`src/rtl/dac_serial_tx.sv`:
```
// Serial transmitter for the board DAC: {CMD, code} frames shifted MSB first over SYNC_N/SCLK/DIN.
// One pending word absorbs a load that arrives while a frame is in flight.
//
// state   | meaning
// IDLE    | link quiet, waiting for load or a pending word
// SHIFT   | SYNC_N low, bits shifted out, DIN updated on SCLK rising
// GAP     | SYNC_N high between frames, done on first cycle
module dac_serial_tx #(
    parameter int              DATA_W     = 12,
    parameter int              CMD_W      = 4,
    parameter logic [CMD_W-1:0] CMD       = 4'b0011,
    parameter int              CLK_DIV    = 2,
    parameter int              GAP_CYC    = 2,
    parameter int              OFFSET_BIN = 1
) (
    input  logic              clk,
    input  logic              rst_n,
    input  logic [DATA_W-1:0] dac_data,
    input  logic              load,
    output logic              dac_sync_n,
    output logic              dac_sclk,
    output logic              dac_din,
    output logic              busy,
    output logic              done,
    output logic              dropped
);

    localparam int FRAME_W = DATA_W + CMD_W;
    localparam int BIT_W   = $clog2(FRAME_W);

    localparam logic [1:0] S_IDLE  = 2'd0;
    localparam logic [1:0] S_SHIFT = 2'd1;
    localparam logic [1:0] S_GAP   = 2'd2;

    localparam logic [7:0]       DIV_LOAD = 8'(CLK_DIV - 1);
    localparam logic [7:0]       GAP_LOAD = 8'(GAP_CYC - 1);
    localparam logic [BIT_W-1:0] BIT_LAST = BIT_W'(FRAME_W - 1);

    logic [1:0]         state_q, state_d;
    logic [7:0]         div_cnt_q, div_cnt_d;
    logic [7:0]         gap_cnt_q, gap_cnt_d;
    logic [BIT_W-1:0]   bit_cnt_q, bit_cnt_d;
    logic [FRAME_W-1:0] shreg_q, shreg_d;
    logic               pend_valid_q, pend_valid_d;
    logic [DATA_W-1:0]  pend_data_q, pend_data_d;
    logic               sync_n_q, sync_n_d;
    logic               sclk_q, sclk_d;
    logic               din_q, din_d;
    logic               busy_q, busy_d;
    logic               done_q, done_d;
    logic               dropped_q, dropped_d;
    logic [FRAME_W-1:0] frame_w;

    function automatic logic [FRAME_W-1:0] make_frame(input logic [DATA_W-1:0] d);
        logic [DATA_W-1:0] code;
        code = d;
        if (OFFSET_BIN != 0) code[DATA_W-1] = ~d[DATA_W-1];
        return {CMD, code};
    endfunction

    always_comb begin
        state_d      = state_q;
        div_cnt_d    = div_cnt_q;
        gap_cnt_d    = gap_cnt_q;
        bit_cnt_d    = bit_cnt_q;
        shreg_d      = shreg_q;
        pend_valid_d = pend_valid_q;
        pend_data_d  = pend_data_q;
        sync_n_d     = sync_n_q;
        sclk_d       = sclk_q;
        din_d        = din_q;
        busy_d       = busy_q;
        done_d       = 1'b0;
        dropped_d    = 1'b0;
        frame_w      = pend_valid_q ? make_frame(pend_data_q) : make_frame(dac_data);

        case (state_q)
            S_IDLE: begin
                if (pend_valid_q || load) begin
                    state_d   = S_SHIFT;
                    shreg_d   = frame_w;
                    din_d     = frame_w[FRAME_W-1];
                    sync_n_d  = 1'b0;
                    sclk_d    = 1'b1;
                    busy_d    = 1'b1;
                    div_cnt_d = DIV_LOAD;
                    bit_cnt_d = BIT_LAST;
                    // pending word goes first; a simultaneous load becomes the new pending word
                    if (pend_valid_q) begin
                        pend_valid_d = load;
                        pend_data_d  = load ? dac_data : pend_data_q;
                    end
                end
            end
            S_SHIFT: begin
                if (div_cnt_q != 8'd0) begin
                    div_cnt_d = div_cnt_q - 8'd1;
                end else if (sclk_q) begin
                    sclk_d    = 1'b0;
                    div_cnt_d = DIV_LOAD;
                end else if (bit_cnt_q == '0) begin
                    state_d   = S_GAP;
                    sync_n_d  = 1'b1;
                    sclk_d    = 1'b1;
                    din_d     = 1'b0;
                    done_d    = 1'b1;
                    gap_cnt_d = GAP_LOAD;
                end else begin
                    bit_cnt_d = bit_cnt_q - 1'b1;
                    shreg_d   = shreg_q << 1;
                    din_d     = shreg_q[FRAME_W-2];
                    sclk_d    = 1'b1;
                    div_cnt_d = DIV_LOAD;
                end
            end
            S_GAP: begin
                if (gap_cnt_q != 8'd0) begin
                    gap_cnt_d = gap_cnt_q - 8'd1;
                end else begin
                    state_d = S_IDLE;
                    busy_d  = 1'b0;
                end
            end
            default: begin
                state_d  = S_IDLE;
                sync_n_d = 1'b1;
                sclk_d   = 1'b1;
                din_d    = 1'b0;
                busy_d   = 1'b0;
            end
        endcase

        if (busy_q && load) begin
            dropped_d    = pend_valid_q;
            pend_valid_d = 1'b1;
            pend_data_d  = dac_data;
        end
    end

    always_ff @(posedge clk) begin
        if (!rst_n) begin
            state_q      <= S_IDLE;
            div_cnt_q    <= '0;
            gap_cnt_q    <= '0;
            bit_cnt_q    <= '0;
            shreg_q      <= '0;
            pend_valid_q <= 1'b0;
            pend_data_q  <= '0;
            sync_n_q     <= 1'b1;
            sclk_q       <= 1'b1;
            din_q        <= 1'b0;
            busy_q       <= 1'b0;
            done_q       <= 1'b0;
            dropped_q    <= 1'b0;
        end else begin
            state_q      <= state_d;
            div_cnt_q    <= div_cnt_d;
            gap_cnt_q    <= gap_cnt_d;
            bit_cnt_q    <= bit_cnt_d;
            shreg_q      <= shreg_d;
            pend_valid_q <= pend_valid_d;
            pend_data_q  <= pend_data_d;
            sync_n_q     <= sync_n_d;
            sclk_q       <= sclk_d;
            din_q        <= din_d;
            busy_q       <= busy_d;
            done_q       <= done_d;
            dropped_q    <= dropped_d;
        end
    end

    assign dac_sync_n = sync_n_q;
    assign dac_sclk   = sclk_q;
    assign dac_din    = din_q;
    assign busy       = busy_q;
    assign done       = done_q;
    assign dropped    = dropped_q;

endmodule
```
`config.mk`:
```
export PLATFORM = asap7
export DESIGN_NAME = dac_serial_tx
export DESIGN_NICKNAME = d
export VERILOG_FILES = /design/src/rtl/dac_serial_tx.sv
export SDC_FILE = /design/constraint.sdc
export NUM_CORES = 1
export LEC_CHECK = 0
export BUFFER_PORTS_ARGS = -buffer_cell BUFx2_ASAP7_75t_R
export CELL_PAD_IN_SITES_DETAIL_PLACEMENT = 0
export CELL_PAD_IN_SITES_GLOBAL_PLACEMENT = 2
export CORE_UTILIZATION = 40
export CORNER = BC
export CTS_CLUSTER_DIAMETER = 40
export CTS_CLUSTER_SIZE = 16
export DETAILED_ROUTE_END_ITERATION = 10
export GPL_TIMING_DRIVEN = 0
export PLACE_DENSITY_LB_ADDON = 0.05
export SLEW_MARGIN = 0
export SYNTH_ARGS = -nofsm -noshare
export SYNTH_HDL_FRONTEND = slang
export SYNTH_SLANG_ARGS = --single-unit
export TNS_END_PERCENT = 5
```
`constraint.sdc`:
```
# times in ps, capacitances in fF
create_clock -name clk -period 266 [get_ports clk]
set_clock_uncertainty 5 [all_clocks]
set_input_delay 53.2 -clock clk [delete_from_list [all_inputs] [get_ports clk]]
set_output_delay 53.2 -clock clk [all_outputs]
set_load 2 [all_outputs]
```
==> flow_summary_export.csv, run 1 <==
group,metric,value,unit
grt,grt_pass1_wl,1418,um
grt,overflow,0,
floorplan,rows,38,
setup_path,critPathCaptureType,"flop",
placed_design,hpwl,635.8,um
sta,period_needed,244.5,ps
drt,ant_nets,0,
sta,final.setup.tns,0,ps
sta,setup_viol,0,
power,power.total,0.0008191,W
power,ir_drop,6301,uV
clock_tree,clockBufferDepth,2,
sta,final_max_slew_viol_count,0,
clock_tree,hold_buffers,0,
drt,dr_wl_m3,385,um
layout,n_fill_cell,558,
sta,finalHoldViolCount,0,
sta,timing.hold.ws,15.89,ps
layout,final_nets,383,
synth,ys.warnings.count,1,
synth,yosysSeqAreaShare,38.04,%
synth,syn_avg_cell_area,0.1259,um2
outcome,run_status,"finished clean",
clock_tree,cts-buffers-inserted,5,
layout,layout-drive-gt1-share,33.33,%
clock_tree,cts.repair.resized,0,
floorplan,die_x,12.36,um
clock_tree,postCtsSetupBuffers,0,
clock_tree,cts_tree,"built",
drt,wl,893,um
floorplan,die_area,152.7,um2
setup_path,critPathArrivalTime,276,ps
layout,area_delta_synth_final,10.87,%
clock_tree,cts-root-buf,"BUFx2",
drt,wire_per_inst,2.007,um
drt,drt-initial-drc-count,69,
setup_path,required,298,ps
floorplan,die_h,12.36,um
sta,fmax,4091,MHz
layout,fin_cells,445,
hold_path,min_path_type,"in2reg",
hold_path,hold_depth,2,
drt,vias_per_cell,6.980,
grt,grtUsageTotal,7.393,%
drt,vias,3106,
setup_path,cp_max_fo,10,
sta,timing.final.ws_setup,21.53,ps
placed_design,pre_cts_ws,29.14,ps
setup_path,worst_r2r_path_depth,6,
layout,diodes,0,
synth,ys_types,31,
floorplan,core-area,105.8,um2
floorplan,initial_utilization,40.56,%
setup_path,critPathLaunchType,"flop",
setup_path,path_class,"reg2reg",
drt,drc_errors,0,
sta,rsz0062_at_grt,"no",
placed_design,port_buffers,20,
sta,worst_pin_slew,70.00,ps
clock_tree,clock_sinks,56,
synth,synth.net_count,356,
synth,postSynthCellCount,341,
power,powerDensity,17210,nW/um2
clock_tree,clkLatencyLatePin,47,ps
clock_tree,h-tree-depth,2,
flow_run,cap_violations,0,
drt,m2_length,428,um
floorplan,ios,21,
sta,max_slew_margin,78.12,%
drt,dr.pass1.iters,3,
sta,post-route-period-util,91.90,%
placed_design,dpl.cell_count,437,
synth,ys_ff_latch,56,
grt,grt_pass1_vias,2830,
clock_tree,path_clk_slew,40,ps
placed_design,routabilityCongestion,0.5484,
drt,wl_m4,61,um
power,p_leak,29.17,nW
synth,netlist_area,42.92,um2
grt,grt_max_degree,19,
cells by family (layout without fill, tap and decap cells):
| logic type | after synthesis | after routing | share of synthesized area (%) |
|---|---|---|---|
| AOI/OAI and AO/OA | 113 | 113 | 29.42 |
| buffers and inverters | 60 | 88 | 7.914 |
| DFF | 56 | 56 | 38.04 |
| and+or+nand+nor | 112 | 112 | 24.63 |
power by group:
part / switching [W] / leakage (nW) / internal, W / total [W]
logic: 0.000113 / 19.3 / 0.000114 / 0.000227
clock network: 0.000114 / 0.821 / 0.0000830 / 0.000197
registers: 0.0000289 / 9.05 / 0.000366 / 0.000395
through the flow:
step | instance area, um2 | util (%)
after floorplan | 42.92 | -
after global placement | 46.60 | 44.03
after detailed placement | 46.60 | 44.03
after CTS | 47.59 | 44.97
after global routing | 47.59 | 44.97
final | 47.59 | 44.97
placed cells by master, fill, tap and decap left out, drive strengths merged, types with 10 or more instances in the layout:
cell	Yosys	layout
DFFHQN	56	56
NAND2	51	51
BUF	21	47
OA211	42	42
INV	39	41
AO21	35	35
AND4	13	13
AND3	12	12
OA21	10	10
AND2	10	10
area by class of cell:
class,count,area (um2),share of cell area [%]
plain buffers,21,1.691,3.554
clock buffers,6,0.8019,1.685
clock inverters,2,0.1895,0.3983
inverters,39,1.706,3.585
multi-input cells,225,23.20,48.74
flip-flops and latches,56,16.33,34.31
well taps,76,2.216,4.657
repair buffers,20,1.458,3.064
routing by layer:
metal	part of all wire, %	GRT usage, %	up-vias
M1	-	-	1261
M4	6.8	2.222	12
M5	1.8	1.724	0
M7	0	0	-
M6	0	0	0
M3	43	12.99	131
M2	48	19.37	1702
state kept, by name (all words and copies together) (netlist names):
signal	count
bit_cnt_q	4
busy	1
dac_din	1
dac_sclk	1
dac_sync_n	1
div_cnt_q	8
done	1
dropped	1
gap_cnt_q	8
pend_data_q	12
pend_valid_q	1
shreg_q	15
state_q	2
Yosys cell counts, drive strengths merged:
library cell / number / area share, %
AND4: 13 / 3.2
AOI211: 5 / 2.0
OAI22: 1 / 0.34
BUF: 21 / 3.9
INV: 39 / 4.0
OAI21: 6 / 1.6
AO22: 4 / 1.2
DFFHQN: 56 / 38
OR4: 1 / 0.24
AO21: 35 / 7.1
AND2: 10 / 2.2
AO31: 2 / 1.1
OR3: 9 / 2.0
AO32: 4 / 1.1
OA21: 10 / 2.4
NAND2: 51 / 10
OA211: 42 / 11
AND3: 12 / 2.5
AND5: 5 / 1.8
AOI21: 4 / 1.1
OR2: 2 / 0.41
NOR2: 7 / 1.4
OR5: 2 / 0.54
worst max-delay path, cell delays in order, from the launching register on:
cell and delay [ps]:
DFFHQNx1 61, AND5x2 34, AOI211x1 36, OR3x2 44, BUFx6f 20, NAND2x1 9
OA211x2 20
worst paths after layout:
path / slack [ps] / start / end
setup reg to reg: 22 / div_cnt_q[0]$_SDFFE_PN0P_ / shreg_q[3]$_SDFFE_PN0P_
hold reg to reg: 40 / bit_cnt_q[2]$_SDFFE_PN0P_ / bit_cnt_q[2]$_SDFFE_PN0P_
setup / recovery: 22 / div_cnt_q[0]$_SDFFE_PN0P_ / shreg_q[3]$_SDFFE_PN0P_
hold / removal: 16 / load / dropped$_SDFF_PN0_
(Power assumes the default switching activity.)
==> run 2, diff against run 1 <==
--- a/config.mk
+++ b/config.mk
@@ -5,14 +5,14 @@
 export SDC_FILE = /design/constraint.sdc
 export NUM_CORES = 1
 export LEC_CHECK = 0
-export BUFFER_PORTS_ARGS = -buffer_cell BUFx2_ASAP7_75t_R
 export CELL_PAD_IN_SITES_DETAIL_PLACEMENT = 0
 export CELL_PAD_IN_SITES_GLOBAL_PLACEMENT = 2
-export CORE_UTILIZATION = 40
+export CORE_UTILIZATION = 42
 export CORNER = BC
 export CTS_CLUSTER_DIAMETER = 40
 export CTS_CLUSTER_SIZE = 16
 export DETAILED_ROUTE_END_ITERATION = 10
+export DONT_BUFFER_PORTS = 1
 export GPL_TIMING_DRIVEN = 0
 export PLACE_DENSITY_LB_ADDON = 0.05
 export SLEW_MARGIN = 0
==> run 2 against run 1 <==
  * Global-route usage is 0.092 points higher
  * Worst hold slack worse by 7.2 ps
  * Combinational power shrank 3%
  * Critical path type unchanged
  * Critical endpoint is now shreg_q[0]$_SDFFE_PN0P_
==> flow_summary_export.csv, run 2 (synthesis gave the netlist of run 1 again) <==
group,metric,value,unit
grt,grt_pass1_wl,1408,um
power,p_leak,27.92,nW
power,comb_power_share,28.3,%
power,switching_share,31.50,%
floorplan,die_x,12.11,um
sta,final_max_slew_viol_count,0,
sta,rsz0062_at_grt,"no",
sta,timing.hold.ws,8.654,ps
clock_tree,cts-buffers-inserted,5,
power,seq_power_share,50.6,%
power,clock_power_share,21.1,%
drt,ant_nets,0,
floorplan,core-area,100.3,um2
layout,largest_register_ffs,15,
layout,area_delta_synth_final,6.928,%
clock_tree,h-tree-depth,2,
power,ir_drop,4970,uV
layout,fin_cells,424,
setup_path,critPathArrivalTime,272,ps
layout,largestRegisters,"shreg_q: 15 flops, pend_data_q: 12 flops",
layout,multi_input_area,23.20,um2
sta,post-route-period-util,90.37,%
clock_tree,clockBufferDepth,2,
grt,grt_pass1_vias,2731,
grt,grt_max_degree,17,
layout,regMostFlops,"shreg_q",
clock_tree,path_clk_slew,38,ps
power,netSwitchingPower,0.0002452,W
layout,n_fill_cell,543,
layout,register_area,16.33,um2
hold_path,min_path_type,"in2reg",
floorplan,ios,21,
grt,grtUsageTotal,7.484,%
drt,m2_length,430,um
placed_design,routabilityCongestion,0.5314,
grt,overflow,0,
drt,wl_m4,58,um
placed_design,hpwl,630.2,um
clock_tree,clock_sinks,56,
sta,finalHoldViolCount,0,
clock_tree,cts-root-buf,"BUFx2",
sta,fmax,4160,MHz
setup_path,path_class,"reg2reg",
clock_tree,cts.repair.resized,0,
drt,drt-initial-drc-count,83,
drt,wire_per_inst,2.113,um
drt,vias,3061,
drt,dr.pass1.iters,3,
clock_tree,cts_tree,"built",
sta,period_needed,240.4,ps
sta,worst_pin_slew,72.31,ps
setup_path,cp_max_fo,10,
placed_design,port_buffers,0,
placed_design,dpl.cell_count,415,
drt,vias_per_cell,7.219,
floorplan,die_area,146.6,um2
layout,diodes,0,
setup_path,critPathCaptureType,"flop",
floorplan,die_h,12.11,um
power,powerDensity,16960,nW/um2
setup_path,critPathLaunchType,"flop",
layout,fin_util,45.74,%
layout,layout-drive-gt1-share,29.71,%
drt,drc_errors,0,
drt,dr_wl_m3,383,um
sta,setup_viol,0,
setup_path,required,297,ps
flow_run,cap_violations,0,
layout,final_nets,364,
outcome,run_status,"finished clean",
floorplan,rows,37,
layout,final_cell_mix,"56 x DFFHQNx1, 51 x NAND2x1, 42 x OA211x2, 39 x INVx1, 35 x AO21x1",
drt,wl,896,um
clock_tree,clkLatencyLatePin,45,ps
sta,final.setup.tns,0,ps
sta,max_slew_margin,77.40,%
power,p_int,0.0005334,W
layout,final_common_cell,"DFFHQNx1",
floorplan,initial_utilization,42.78,%
run 2: worst paths after layout:
check                             from                          end  slack (ps)  cells past startpoint
max          div_cnt_q[0]$_SDFFE_PN0P_      shreg_q[0]$_SDFFE_PN0P_          26                      6
min                        dac_data[8]  pend_data_q[8]$_SDFFE_PN0P_           9                      1
max reg2reg  div_cnt_q[0]$_SDFFE_PN0P_      shreg_q[0]$_SDFFE_PN0P_          26                      6
min reg2reg  bit_cnt_q[2]$_SDFFE_PN0P_    bit_cnt_q[2]$_SDFFE_PN0P_          40                      1
run 2: routing by layer:
layer / part of all wire, % / up-vias / GRT usage (%)
M1: - / 1223 / -
M2: 48 / 1674 / 20.08
M3: 43 / 147 / 12.63
M4: 6.5 / 17 / 2.135
M5: 2.6 / 0 / 2.012
M6: 0 / 0 / 0
M7: 0 / - / 0
run 2: power groups by stage:
stage	sequential [W]	combinational, W	clock [W]
global route	0.000397	0.000231	0.000176
global placement	0.000407	0.000219	0
finish	0.000394	0.000220	0.000164
detailed placement	0.000406	0.000220	0
floorplan	0.000404	0.000197	0
CTS	0.000395	0.000221	0.000167
run 2: final cells by class:
type / instances / share of cell area, %
well taps: 74 / 4.701
flip-flops and latches: 56 / 35.58
clock buffers: 7 / 1.461
clock inverters: 1 / 0.1588
inverters: 39 / 3.717
multi-input cells: 225 / 50.54
plain buffers: 21 / 3.685
repair buffers: 1 / 0.1588
run 2: what timing repair did:
| action | CTS | global route |
|---|---|---|
| setup buffers | 0 | 0 |
| hold endpoints to repair | 0 | 1 |
| hold buffers | 0 | 1 |
| setup endpoints to repair | 0 | 0 |
run 2: worst max-delay path: stages (launching register included):
cell and delay [ps]:
DFFHQNx1 61, AND5x2 34, AOI211x1 35, OR3x2 44, BUFx6f 21, NAND2x1 9, AND3x2 21
run 2: metrics by stage:
| stage | cell area (um2) | power, W | setup WS (ps) |
|---|---|---|---|
| 2_1_floorplan | 42.92 | 0.0006007 | 48.84 |
| 3_3_place_gp | 45.08 | 0.0006261 | 26.87 |
| 3_5_place_dp | 45.08 | 0.0006261 | 27.91 |
| 4_1_cts | 45.82 | 0.0007821 | 26.54 |
| 5_1_grt | 45.90 | 0.0008042 | 16.62 |
| 6_report | 45.90 | 0.0007786 | 25.61 |
